`config.mk`:
```
export PLATFORM = asap7
export DESIGN_NAME = jrestoring_divider
export DESIGN_NICKNAME = d
export VERILOG_FILES = /design/src/rtl/jdivider_pkg.sv /design/src/rtl/jcla_subtractor.sv /design/src/rtl/jrestoring_divider.sv
export SDC_FILE = /design/constraint.sdc
export NUM_CORES = 1
export LEC_CHECK = 0
export BUFFER_PORTS_ARGS = -buffer_cell BUFx2_ASAP7_75t_R
export CORE_MARGIN = 1
export CORE_UTILIZATION = 53
export CORNER = BC
export DETAILED_ROUTE_END_ITERATION = 16
export GPL_ROUTABILITY_DRIVEN = 0
export PLACE_DENSITY_LB_ADDON = 0.08
export SETUP_SLACK_MARGIN = 30.0
export SLEW_MARGIN = 20
export SYNTH_ARGS = -nofsm -noshare
export SYNTH_HDL_FRONTEND = slang
export SYNTH_SLANG_ARGS = --single-unit
```
`constraint.sdc`:
```
# times in ps, capacitances in fF
create_clock -name clk_i -period 465 [get_ports clk_i]
set_input_delay 93 -clock clk_i [delete_from_list [all_inputs] [get_ports clk_i]]
set_output_delay 93 -clock clk_i [all_outputs]
set_load 2 [all_outputs]
```
`src/rtl/jdivider_pkg.sv`:
```
// Shared types and constants for the restoring divider.
//   state_e            : divider FSM states (IDLE, CALC, DONE)
//   DIV_DEFAULT_WIDTH  : default operand/quotient/remainder width
package jdivider_pkg;

    localparam int DIV_DEFAULT_WIDTH = 4;

    typedef enum logic [1:0] {
        IDLE = 2'd0,
        CALC = 2'd1,
        DONE = 2'd2
    } state_e;

endpackage

```
`src/rtl/jcla_subtractor.sv`:
```
// Carry-lookahead subtractor: diff = a - b.
// Same generate/propagate structure as the team CLA adder, with b inverted
// internally and carry-in tied high (two's complement subtraction).
//   a_i        : minuend
//   b_i        : subtrahend
//   diff_o     : a_i - b_i (modulo 2^N)
//   carryout_o : 1 = no borrow (a_i >= b_i), 0 = borrow
module jcla_subtractor #(
    parameter int N = 5
) (
    input  logic [N-1:0] a_i,
    input  logic [N-1:0] b_i,
    output logic [N-1:0] diff_o,
    output logic         carryout_o
);

    logic [N-1:0] b_n;
    logic [N-1:0] g;
    logic [N-1:0] p;
    logic [N:0]   c;
    logic         acc;
    logic         run;

    assign b_n = ~b_i;
    assign g   = a_i & b_n;
    assign p   = a_i ^ b_n;

    // Each carry is expanded in flat lookahead form from g/p and the tied-high
    // carry-in, so no carry depends on a previously computed carry.
    always_comb begin
        c    = '0;
        c[0] = 1'b1;
        acc  = 1'b0;
        run  = 1'b1;
        for (int i = 0; i < N; i++) begin
            acc = 1'b0;
            for (int j = 0; j <= i; j++) begin
                run = g[j];
                for (int k = j + 1; k <= i; k++) begin
                    run = run & p[k];
                end
                acc = acc | run;
            end
            run = 1'b1;
            for (int k = 0; k <= i; k++) begin
                run = run & p[k];
            end
            acc      = acc | run;
            c[i + 1] = acc;
        end
    end

    assign diff_o     = p ^ c[N-1:0];
    assign carryout_o = c[N];

endmodule

```
`src/rtl/jrestoring_divider.sv`:
```
// Multi-cycle unsigned restoring divider, one quotient bit per clock, with a
// start/done handshake. Trial subtraction uses the CLA subtractor.
//   clk_i          : rising-edge clock
//   reset_i        : synchronous active-high reset
//   start_i        : request a division (sampled only while not busy)
//   dividend_i     : numerator, captured on accepted start
//   divisor_i      : denominator, captured on accepted start
//   busy_o         : high while iterating
//   done_o         : one-cycle pulse, results valid and updated
//   quotient_o     : registered quotient, held until next completion
//   remainder_o    : registered remainder, held until next completion
//   div_by_zero_o  : registered flag for the last completed operation
//
// state | meaning
// IDLE  | waiting for start
// CALC  | shifting/subtracting, one quotient bit per edge
// DONE  | done pulse; a new start may be accepted in this cycle
module jrestoring_divider
    import jdivider_pkg::*;
#(
    parameter int WIDTH = DIV_DEFAULT_WIDTH
) (
    input  logic             clk_i,
    input  logic             reset_i,
    input  logic             start_i,
    input  logic [WIDTH-1:0] dividend_i,
    input  logic [WIDTH-1:0] divisor_i,
    output logic             busy_o,
    output logic             done_o,
    output logic [WIDTH-1:0] quotient_o,
    output logic [WIDTH-1:0] remainder_o,
    output logic             div_by_zero_o
);

    localparam int CW = $clog2(WIDTH + 1);

    state_e           state_q;
    logic [CW-1:0]    count_q;
    logic [WIDTH-1:0] p_q;
    logic [WIDTH-1:0] q_q;
    logic [WIDTH-1:0] divisor_q;
    logic             busy_q;
    logic             done_q;
    logic [WIDTH-1:0] quotient_q;
    logic [WIDTH-1:0] remainder_q;
    logic             dbz_q;

    // The partial remainder is always below the divisor after each step, so
    // the top bit of the (WIDTH+1)-bit P register is always zero and is not
    // stored; it reappears only as the bit shifted in from the left.
    logic [WIDTH:0]   p_shift;
    logic [WIDTH-1:0] q_shift;
    logic [WIDTH:0]   sub_diff;
    logic             sub_nobrw;
    logic [WIDTH-1:0] p_d;
    logic [WIDTH-1:0] q_d;
    logic             diff_msb_unused;

    assign p_shift = {p_q, q_q[WIDTH-1]};
    assign q_shift = {q_q[WIDTH-2:0], 1'b0};

    jcla_subtractor #(
        .N (WIDTH + 1)
    ) u_sub (
        .a_i        (p_shift),
        .b_i        ({1'b0, divisor_q}),
        .diff_o     (sub_diff),
        .carryout_o (sub_nobrw)
    );

    // When no borrow occurs the result is below the divisor, so its MSB is 0.
    assign diff_msb_unused = sub_diff[WIDTH];

    assign p_d = sub_nobrw ? sub_diff[WIDTH-1:0] : p_shift[WIDTH-1:0];
    assign q_d = {q_shift[WIDTH-1:1], sub_nobrw};

    always_ff @(posedge clk_i) begin
        if (reset_i) begin
            state_q     <= IDLE;
            count_q     <= '0;
            p_q         <= '0;
            q_q         <= '0;
            divisor_q   <= '0;
            busy_q      <= 1'b0;
            done_q      <= 1'b0;
            quotient_q  <= '0;
            remainder_q <= '0;
            dbz_q       <= 1'b0;
        end else begin
            case (state_q)
                IDLE, DONE: begin
                    done_q  <= 1'b0;
                    state_q <= IDLE;
                    if (start_i) begin
                        if (divisor_i != '0) begin
                            divisor_q <= divisor_i;
                            p_q       <= '0;
                            q_q       <= dividend_i;
                            count_q   <= '0;
                            busy_q    <= 1'b1;
                            state_q   <= CALC;
                        end else begin
                            quotient_q  <= '1;
                            remainder_q <= dividend_i;
                            dbz_q       <= 1'b1;
                            done_q      <= 1'b1;
                            state_q     <= DONE;
                        end
                    end
                end
                CALC: begin
                    p_q     <= p_d;
                    q_q     <= q_d;
                    count_q <= count_q + CW'(1);
                    if (count_q == CW'(WIDTH - 1)) begin
                        quotient_q  <= q_d;
                        remainder_q <= p_d;
                        dbz_q       <= 1'b0;
                        busy_q      <= 1'b0;
                        done_q      <= 1'b1;
                        state_q     <= DONE;
                    end
                end
                default: begin
                    busy_q  <= 1'b0;
                    done_q  <= 1'b0;
                    state_q <= IDLE;
                end
            endcase
        end
    end

    assign busy_o        = busy_q;
    assign done_o        = done_q;
    assign quotient_o    = quotient_q;
    assign remainder_o   = remainder_q;
    assign div_by_zero_o = dbz_q;

endmodule

```
### Yosys cells after proc, flatten, opt, wreduce, memory -nomap -nowiden

Index checks and enable logic that the tools add are counted.

* add/subtract/negate cells: 1
* equality and inequality tests: 7
* mux-type cells: 33
* bitwise gates (word level): 29
* reductions and logical operators: 8

Operators by type and width (number)
* two-way mux 4 bit: 11
* one-hot mux 4 bit (2 select lines): 4
* bitwise AND 1 bit: 14
* OR 1 bit: 11
* AND reduction 3 bit: 3
* two-way mux 1 bit: 8
* inequality test 2 bit, second input constant: 4
* two-way mux 2 bit: 3
* two-way mux 3 bit: 2
* one-hot mux 1 bit (2 select lines): 3
* one-hot mux 3 bit (2 select lines): 1
* bitwise AND 5 bit: 1
* NOT 4 -> 5 bit: 1
* XOR 5 bit: 1
* one-hot mux 2 bit (2 select lines): 1
* AND reduction 4 bit: 1
* nonzero test 4 bit: 1
* XOR 4 bit: 1
* adder 3 x 1 -> 3 bit, second input constant: 1
* == test 3 x 2 -> 1 bit, second input constant: 1
* == test 2 x 1 -> 1 bit, second input constant: 1
* == test 2 bit, second input constant: 1
* zero test 2 bit: 1
* nonzero test 2 bit: 1
* OR reduction 2 bit: 1

* flip-flop bits (word level): 28
* bits of input ports: 11
* output and inout bits: 11
* word-level logic and storage cells: 88

### Logic depth before layout (Yosys ltp)

Gate-level depths: netlist of the first run.

* depth after elaboration: 14
* gate-level depth with buffers: 9
* mapped depth without buffers: 9

### Cells and area by module

A second synthesis of the first run with hierarchy kept.

* cell total of the unflattened synthesis: 176
* area, all modules: 22.162 um^2

By module, submodules not included
* jrestoring_divider: instances 1, cells each 153, area each 19.727 um^2, seq. area each 7.873 um^2
* jcla_subtractor: instances 1, cells each 23, area each 2.435 um^2, seq. area each 0.000 um^2

### Worst setup path after synthesis of the first run

Ideal clock, no wire load.

* kind: reg2reg
* start point: reg divisor_q[0]
* end point: reg remainder_q[0], in the netlist remainder_o[0]
* setup time: 10.1 ps
* data arrival time: 224.2 ps
* required time: 454.9 ps
* setup slack: 230.7 ps
* cell stages (with the launch flop): 10
* buffers on the path: 0
* period minus slack after synthesis: 234.3 ps
* cells stage by stage: DFFHQNx1 INVx1 AND2x2 FAx1 INVx1 FAx1 NOR2x1 AO22x1 OA221x2 OA211x2

* cells in the longest elaborated chain, start to end: 14
* elaborated cells on any way between the ends: 20
* classes of those cells: 3 x mux; 17 x bitwise

Ends and longest elaborated chain
* start, declared: RTL line jrestoring_divider.sv:41 `logic [WIDTH-1:0] divisor_q;`
* start signal, assigned: RTL line jrestoring_divider.sv:96 `divisor_q <= divisor_i;`
* NOT 4 -> 5 bit *: RTL line jcla_subtractor.sv:24 `assign b_n = ~b_i;`
* bitwise AND 5 bit: RTL line jcla_subtractor.sv:25 `assign g = a_i & b_n;`
* bitwise AND 1 bit (4 in series): RTL line jcla_subtractor.sv:40 `run = run & p[k];`
* OR 1 bit (4 in series): RTL line jcla_subtractor.sv:42 `acc = acc | run;`
* OR 1 bit: RTL line jcla_subtractor.sv:48 `acc = acc | run;`
* two-way mux 4 bit *: RTL line jrestoring_divider.sv:74 `assign p_d = sub_nobrw ? sub_diff[WIDTH-1:0] : p_shift[WIDTH-1:0];`
* two-way mux 4 bit *: RTL line jrestoring_divider.sv:115 `if (count_q == CW'(WIDTH - 1)) begin`
* one-hot mux 4 bit (2 select lines) *: RTL line jrestoring_divider.sv:90 `case (state_q)`
* end signal, assigned: RTL line jrestoring_divider.sv:104 `remainder_q <= dividend_i;`
* end signal, assigned: RTL line jrestoring_divider.sv:117 `remainder_q <= p_d;`
* end, declared: RTL line jrestoring_divider.sv:45 `logic [WIDTH-1:0] remainder_q;`

Every way passes the cells marked *; elsewhere a longest branch is shown, timed or not. The select of a mux whose other input is x is not followed.
A chain may end at the register's enable or synchronous reset.

### Worst setup path after layout of the first run

Same ends and word-level chain as after synthesis.

==> impl_metrics.csv, run 1 <==
group,metric,value,unit
outcome,outcome,"completed",
setup_path,crit_chain,"INVx1, AND2x2, FAx1, INVx1, FAx1, NOR2x1, AO22x1, OA221x2, OA211x2",
clock_network,cts_max_path_buffers,2,
logic_synthesis,synth.net_count,169,
timing,whs,42.7,ps
setup_path,arrival,285,ps
logic_synthesis,mappedNetlistArea,21.5,µm²
clock_network,insertion_delay,39,ps
logic_synthesis,synth_comb_area_leader,"compound AO/OA/AOI/OAI gates",
timing,min_period,248,ps
detailed_routing,wl_per_cell,1.70,µm
job,cap_violations,0,
logic_synthesis,synthSimpleGateAreaFrac,19.7,%
logic_synthesis,avgSynthCellArea,0.138,µm²
die,core_region_area,39.2,µm²
setup_path,cp-end-kind,"flip-flop",
logic_synthesis,ys_seq_elements,27,
cells_and_area,final_common_cell,"DFFHQNx1",
cells_and_area,layout_common_cells,"DFFHQNx1 (27), INVx1 (24), BUFx2 (24)",
setup_path,slowest_delay,50,ps
setup_path,path_max_fanout,4,
clock_network,clk_pin_slew_worst_paths,36,ps
placement,place_area,23.6,µm²
detailed_routing,drc,0,
clock_network,cts_root_buffer,"BUFx2",
timing,maxSlewViolCount,0,
clock_network,cts_max_level,1,
power,p_per_area,7790,mW/mm²
cells_and_area,finalNetCount,188,
clock_network,cts_tree,"done",
timing,setup_tns,0,ps
timing,rsz0062_at_grt,"no",
setup_path,r2r_start,"divisor_q[0]",
die,io_pins,22,
detailed_routing,wl_m4,24,µm
setup_path,rr_worst_depth,9,
setup_path,critPathKind,"reg2reg",
detailed_routing,dr_wl_m3,180,µm
cells_and_area,seq_area,7.87,µm²
setup_path,critPathRequiredTime,503,ps
clock_network,clkSinkCount,27,
cells_and_area,multi_input_area,11.7,µm²
detailed_routing,via_per_inst,6.51,
cells_and_area,num-fill-cells,215,
die,num_rows,23,
worst_hold_path,hold_class,"reg2reg",
cells_and_area,num_antenna_cells,0,
power,p_leak,14.1,nW
global_routing,grt_pass1_vias,1390,
cells_and_area,finalInstanceArea,24.0,µm²
detailed_routing,wl_m2,154,µm
cells_and_area,drive_gt1_share,36.2,%
detailed_routing,ant_nets,0,
timing,finClkSkew,3.92,ps
logic_synthesis,synth-xor-area-share,0,%
logic_synthesis,synthCells,156,
setup_path,rr_endpoint,"remainder_o[0]",
global_routing,grt_max_degree,17,
die,dieArea,69.9,µm²
setup_path,slowest_stage,"DFFHQNx1",
clock_network,postCtsResizedCells,0,
detailed_routing,wirelength,374,µm
worst_hold_path,min_to,"quotient_o[3]",
logic_synthesis,async_reset_ff_share,0,%
logic_synthesis,ys.flop_type,"DFFHQNx1",
logic_synthesis,synth_compound_area_share,32.9,%
logic_synthesis,synth_cell_types,33,
worst_hold_path,worstHoldPathCells,1,
logic_synthesis,yosysWarnings,1,
setup_path,reg2reg_slack,217,ps
timing,fmax,4040,MHz
timing,setup_viol,0,
cells_and_area,syn_to_final_growth,12.0,%
detailed_routing,vias,1433,
power,ir_worst_vdd,2.77,mV
clock_network,cts_buffers,3,
cells_and_area,fin_util,61.2,%
setup_path,worst_setup_path_start_kind,"flip-flop",
die,initial_core_util,54.7,%
detailed_routing,topRoutingLayerUsed,"M5",
detailed_routing,first_pass_iters,2,
global_routing,grt_usage,7.28,%
timing,hold_violations,0,
timing,slew_headroom,77.2,%
detailed_routing,dr.first_iter.drc_count,40,
global_routing,grt_pass1_wl,640,µm
placement,io_buffers,21,
placement,dp_hpwl,288,µm
die,die_height,8.36,µm
clock_network,cts_hold_buffers,0,
clock_network,postCtsSetupBuffers,0,
timing,tightest_slew,73.1,ps
logic_synthesis,ys_seq_area_share,36.7,%
die,die_w,8.36,µm
global_routing,grt.overflow.total,0,
logic_synthesis,synth_fa_ha_area_share,1.90,%
power,p_total,0.187,mW
timing,period_share,53.3,%
worst_hold_path,holdCritStartpoint,"quotient_o[3]",
[per-stage QoR]
step / std cells / setup slack [ps]
after global routing: 220 / 211
after floorplan: 156 / 231
after detailed placement: 216 / 217
after global placement: 216 / 216
after CTS: 220 / 219
final: 220 / 217
[how the worst max path moves through the flow]
stage,to,cells after the start,from
after floorplan,remainder_o[0],9,divisor_q[0]
after global placement,divisor_q[1],5,divisor_i[3]
after detailed placement,divisor_q[1],5,divisor_i[3]
after CTS,remainder_o[0],9,divisor_q[0]
after global routing,remainder_o[0],9,divisor_q[0]
final,remainder_o[0],9,divisor_q[0]
[Yosys cell counts, types with 4 or more instances]
cell type / instances / share of area (%)
AO21x1: 6 / 2.4
AND2x2: 8 / 3.3
DFFHQNx1: 27 / 37
INVx1: 24 / 4.9
AND3x1: 6 / 2.4
AOI21x1: 5 / 2.7
NAND2x1: 8 / 3.3
OA211x2: 8 / 4.3
NOR2x1: 7 / 2.9
OA21x2: 4 / 1.9
OR2x2: 4 / 1.6
AOI211x1: 6 / 4.9
OA31x2: 6 / 6.1
[critical path, delay by kind of cell (launching register included)]
| family | cells | cell delay [ps] |
|---|---|---|
| flops | 1 | 50 |
| fa+ha+maj | 2 | 48 |
| compound gates | 3 | 83 |
| simple gates | 2 | 41 |
| buf+inv | 2 | 24 |
[kinds of logic after synthesis]
group	count (synthesis)
and+or+nand+nor	45
adders and majority gates	2
AOI/OAI and AO/OA	50
DFF	27
buffers and inverters	32
[where the power goes]
| part | internal, mW | total, mW | switching, mW |
|---|---|---|---|
| clock network | 0.0236 | 0.0511 | 0.0275 |
| logic | 0.0162 | 0.0372 | 0.0210 |
| registers | 0.0937 | 0.0987 | 0.00509 |
| total | 0.133 | 0.187 | 0.0536 |
[final cells by class]
type / instances / area share [%]
repair buffers: 21 / 6.37
multi-input cells: 97 / 48.7
well taps: 46 / 5.58
clock buffers: 4 / 1.88
inverters: 25 / 4.73
flip-flops and latches: 27 / 32.8
[metal layers]
| metal | track usage [%] | vias up |
|---|---|---|
| M7 | 0 | - |
| M2 | 16.2 | 780 |
| M5 | 1.65 | 0 |
| M6 | 0 | 0 |
| M3 | 15.0 | 59 |
| M1 | - | 579 |
| M4 | 2.54 | 15 |
[sequential cells by signal, summed over array words and instances (netlist names), 3 cells and up]
name / flops
remainder_o: 4
divisor_q: 4
q_q: 4
p_q: 4
quotient_o: 4
count_q: 3
Power figures use the tool's default switching activity.
==> inputs of run 2 (changes only) <==
ABC_AREA = 1   (was default)
clock period = 255 ps   (was 465 ps; I/O delays follow)
==> impl_metrics.csv, run 2 <==
group,metric,value,unit
outcome,outcome,"completed",
worst_hold_path,holdCritStartpoint,"divisor_i[3]",
setup_path,rr_endpoint,"q_q[0]",
cells_and_area,final_common_cell,"INVx1",
clock_network,cts_buffers,3,
setup_path,critPathKind,"reg2reg",
timing,slew_headroom,71.4,%
placement,place_area,24.1,µm²
global_routing,grt_max_degree,15,
detailed_routing,vias,1378,
logic_synthesis,synth.largest_area_cell,"DFFHQNx1",
cells_and_area,num_antenna_cells,0,
logic_synthesis,synthCells,169,
logic_synthesis,avgSynthCellArea,0.128,µm²
timing,finClkSkew,3.30,ps
clock_network,insertion_delay,37,ps
detailed_routing,wl_per_cell,1.40,µm
clock_network,clkSinkCount,27,
cells_and_area,drive_gt1_share,31.9,%
logic_synthesis,synth.net_count,182,
logic_synthesis,yosysWarnings,1,
setup_path,reg2reg_slack,45,ps
setup_path,slowest_stage,"DFFHQNx1",
job,cap_violations,0,
die,core_region_area,39.2,µm²
logic_synthesis,ys_seq_area_share,36.4,%
global_routing,grt_pass1_wl,585,µm
worst_hold_path,min_to,"divisor_q[3]",
timing,rsz0062_at_grt,"no",
setup_path,arrival,241,ps
timing,hold_violations,0,
placement,io_buffers,21,
detailed_routing,ant_nets,0,
cells_and_area,layout_common_cells,"INVx1 (30), DFFHQNx1 (27), BUFx2 (25), AOI21x1 (17)",
timing,tightest_slew,91.4,ps
detailed_routing,dr.first_iter.drc_count,26,
clock_network,cts_max_path_buffers,2,
worst_hold_path,hold_class,"in2reg",
setup_path,slowest_delay,50,ps
die,die_height,8.39,µm
clock_network,postCtsResizedCells,0,
setup_path,cp.depth,9,
logic_synthesis,synth_top_area_share,36.4,%
power,p_per_area,14400,mW/mm²
die,initial_core_util,55.1,%
timing,setup_viol,0,
timing,setup_tns,0,ps
setup_path,r2r_start,"q_q[3]",
timing,period_share,82.3,%
power,p_leak,14.3,nW
worst_hold_path,worstHoldPathCells,2,
clock_network,cts_root_buffer,"BUFx2",
cells_and_area,syn_to_final_growth,12.6,%
timing,maxSlewViolCount,0,
logic_synthesis,synth.most_common_cell,"INVx1",
die,die_w,8.39,µm
cells_and_area,finalInstanceArea,24.3,µm²
die,dieArea,70.3,µm²
setup_path,critPathRequiredTime,286,ps
setup_path,crit_top_cell,"INVx1",
clock_network,cts_max_level,1,
global_routing,grt_pass1_vias,1402,
logic_synthesis,ys_seq_elements,27,
logic_synthesis,mappedNetlistArea,21.6,µm²
setup_path,cp-startpoint,"q_q[3]",
setup_path,cp-end-kind,"flip-flop",
clock_network,clk_pin_slew_worst_paths,31,ps
setup_path,path_max_fanout,4,
clock_network,cts_tree,"done",
logic_synthesis,async_reset_ff_share,0,%
die,io_pins,22,
power,ir_worst_vdd,3.84,mV
global_routing,grt.overflow.total,0,
timing,fmax,4770,MHz
setup_path,crit_chain,"INVx1, NOR2x1, FAx1, INVx1, FAx1, INVx1, OAI21x1, AO21x1, OA21x2",
placement,dp_hpwl,268,µm
logic_synthesis,ys.flop_type,"DFFHQNx1",
setup_path,worst_setup_path_start_kind,"flip-flop",
detailed_routing,drc,0,
die,num_rows,23,
setup_path,rr_worst_depth,9,
logic_synthesis,synth_area_leaders,"DFFHQNx1 (36%), AOI21x1 (9.2%), OAI21x1 (7.0%), INVx1 (6.1%), NOR2x1 (5.3%)",
cells_and_area,finalNetCount,205,
detailed_routing,first_pass_iters,2,
timing,min_period,210,ps
detailed_routing,wirelength,331,µm
setup_path,cp.buffers_inverters,3,
detailed_routing,via_per_inst,5.81,
clock_network,postCtsSetupBuffers,0,
global_routing,grt_usage,6.63,%
logic_synthesis,synth_cell_types,28,
setup_path,critical_path.top_delay_family,"compound AO/OA/AOI/OAI gates",
logic_synthesis,synth_common_cells,"INVx1 (30), DFFHQNx1 (27), AOI21x1 (17), NOR2x1 (13), OAI21x1 (13)",
run 2: changes by cell type after synthesis, sizes merged, moves of 4 or more:
cell | before | now
OAI21 | 1 | 13
AOI21 | 5 | 17
OA211 | 8 | 2
OA31 | 6 | 0
NOR2 | 10 | 16
AND4 | 4 | 0
INV | 25 | 34
AO21 | 6 | 10
run 2: worst max path at each step:
stage	to	slack (ps)
3_3_place_gp	remainder_o[0]	42
6_report	q_q[0]	45
5_1_grt	remainder_o[0]	33
4_1_cts	p_q[3]	39
2_1_floorplan	remainder_o[1]	51
3_5_place_dp	remainder_o[0]	40
run 2: cell type report:
cell class	count	area (µm²)
tap	46	1.34
timing repair buffer	23	1.71
multi-input combinational	103	11.5
sequential	27	7.87
clock buffer	4	0.292
fill	223	14.9
inverter	34	1.62
run 2: timing repair:
action,in CTS,in global routing
endpoints found under the hold margin,0,0
endpoints found under the setup margin,0,2
hold buffers,0,0
run 2: metrics by stage:
step	util, %	std cells	total power [mW]	setup WS [ps]	hold slack, ps
after floorplan	-	169	0.279	50.8	38.9
after global placement	61.3	233	0.288	42.5	40.6
after detailed placement	61.3	233	0.289	39.9	40.6
after CTS	62.1	237	0.353	38.5	26.7
after global routing	62.1	237	0.362	33.1	26.0
final	62.1	237	0.351	45.3	27.1
run 2: worst reg2reg max path, stage delays in order (launching register included):
cell and delay [ps]:
DFFHQNx1 50, INVx1 12, NOR2x1 11, FAx1 17, INVx1 12, FAx1 33
INVx1 14, OAI21x1 22, AO21x1 18, OA21x2 16
run 2: layer usage:
layer  routed length [µm]  up-vias  global-route usage, %
M7                      0        -                      0
M3                    160       48                   13.3
M6                      0        0                      0
M4                     14       24                   1.50
M5                     24        0                   3.09
M1                      -      575                      -
M2                    132      731                   14.6
run 2: cell families after synthesis:
kind of cell	count (synthesis)	share of synthesized area, %
buffers and inverters	39	10.3
and+or+nand+nor	45	20.9
DFF	27	36.4
xor gates and xnor gates	4	2.97
adders and majority gates	2	1.89
AOI/OAI and AO/OA	52	27.5
run 2: power by group:
group | internal (mW) | leakage (nW) | total, mW | switching, mW
sequential | 0.173 | 4.40 | 0.184 | 0.0111
combinational | 0.0420 | 9.76 | 0.0989 | 0.0569
clock | 0.0212 | 0.174 | 0.0687 | 0.0476
==> inputs of run 3 (changes only) <==
CORE_UTILIZATION = 52   (was 53)
clock period = 170 ps   (was 255 ps; I/O delays follow)
==> impl_metrics.csv, run 3 (synthesis results as in run 2) <==
group,metric,value,unit
cells_and_area,num_antenna_cells,0,
setup_path,worst_setup_path_start_kind,"flip-flop",
die,initial_core_util,54.6,%
timing,hold_violations,0,
detailed_routing,wl_m4,16,µm
cells_and_area,seq_area,7.89,µm²
setup_path,reg2reg_slack,-28,ps
detailed_routing,first_pass_iters,2,
die,core_region_area,39.6,µm²
setup_path,cp-end-kind,"flip-flop",
power,p_leak,18.7,nW
detailed_routing,wl_per_cell,1.50,µm
detailed_routing,via_per_inst,5.83,
timing,setup_viol,10,
clock_network,insertion_delay,38,ps
global_routing,grt_usage,7.37,%
timing,setup_ws,-28.0,ps
timing,period_share,116,%
cells_and_area,multi_input_area,12.2,µm²
setup_path,path_max_fanout,4,
timing,finClkSkew,3.01,ps
detailed_routing,dr_wl_m3,209,µm
cells_and_area,num-fill-cells,212,
clock_network,cts_tree,"done",
die,die_w,8.45,µm
power,p_per_area,20400,mW/mm²
detailed_routing,wl_m2,149,µm
timing,rsz0062_at_grt,"yes",
cells_and_area,final_common_cell,"DFFHQNx1",
cells_and_area,layout_common_cells,"DFFHQNx1 (26), INVx1 (25), BUFx3 (24), AOI21x1 (17), BUFx2 (16)",
clock_network,cts_max_path_buffers,2,
detailed_routing,wirelength,392,µm
timing,tightest_slew,57.1,ps
cells_and_area,drive_gt1_share,43.3,%
cells_and_area,finalNetCount,229,
die,num_rows,23,
power,ir_worst_vdd,7.23,mV
detailed_routing,ant_nets,0,
clock_network,cts_max_level,1,
job,cap_violations,0,
timing,fmax,5050,MHz
cells_and_area,syn_to_final_growth,28.6,%
global_routing,grt_pass1_wl,657,µm
power,p_total,0.566,mW
clock_network,clkSinkCount,27,
global_routing,grt_max_degree,15,
global_routing,grt_pass1_vias,1484,
cells_and_area,finalInstanceArea,27.8,µm²
outcome,outcome,"finished, violations left",
setup_path,arrival,228,ps
placement,place_area,24.8,µm²
timing,slew_headroom,82.1,%
global_routing,grt.overflow.total,0,
setup_path,critPathRequiredTime,200,ps
placement,dp_slack,-28.2,ps
die,dieArea,71.4,µm²
clock_network,cts_buffers,3,
die,io_pins,22,
worst_hold_path,hold_class,"in2reg",
clock_network,clk_pin_slew_worst_paths,33,ps
detailed_routing,drc,0,
placement,dp_hpwl,284,µm
timing,maxSlewViolCount,0,
timing,min_period,198,ps
outcome,violations,"negative setup slack",
detailed_routing,vias,1522,
setup_path,critPathKind,"reg2reg",
die,die_height,8.45,µm
clock_network,cts_root_buffer,"BUFx2",
detailed_routing,dr.first_iter.drc_count,23,
placement,io_buffers,21,
[run 3: path summary, 6_finish.rpt]
kind                 start       endpoint  cells after the start
min reg2reg  quotient_o[1]  quotient_o[1]                      1
max                 q_q[3]         p_q[3]                      9
min           divisor_i[3]   divisor_q[3]                      2
max reg2reg         q_q[3]         p_q[3]                      9
[run 3: cell type report]
cell class | count | share of cell area (%)
tap | 46 | 4.82
sequential | 27 | 28.4
inverter | 34 | 6.24
clock buffer | 4 | 1.05
multi-input combinational | 105 | 43.8
timing repair buffer | 45 | 15.7
[run 3: where the power goes]
group / switching [mW] / internal [mW] / total [mW]
clock network: 0.0730 / 0.0318 / 0.105
logic: 0.0994 / 0.0883 / 0.188
registers: 0.0143 / 0.259 / 0.274
[run 3: per-stage QoR]
step	TNS, ps	hold slack, ps	std cells	util, %
floorplan	-282	38.8	169	-
global placement	-232	40.5	240	62.8
detailed placement	-253	41.2	240	62.8
CTS	-247	9.24	255	68.2
global route	-335	7.94	261	70.3
finish	-249	9.51	261	70.3
[run 3: worst max-delay path: stages, from the launching register on]
cell,delay [ps]
DFFHQNx1,43
INVx1,10
NOR2x1,10
FAx1,17
INVx1,13
FAx1,32
XOR2x2,32
OAI21x1,10
NAND2x1,12
AOI21x1,10
[run 3: timing repair]
action	CTS	global route
gates cloned	2	0
setup buffers	9	6
hold buffers	0	0
resized for setup	21	11
setup endpoints to repair	29	37
pin swaps	20	14
[run 3: per-layer routing]
metal	track usage [%]	up-vias	share of wire [%]
M6	0	0	0
M3	16.5	46	53
M4	1.38	22	4.1
M1	-	624	-
M2	15.3	830	38
M7	0	-	0
M5	2.27	0	4.6
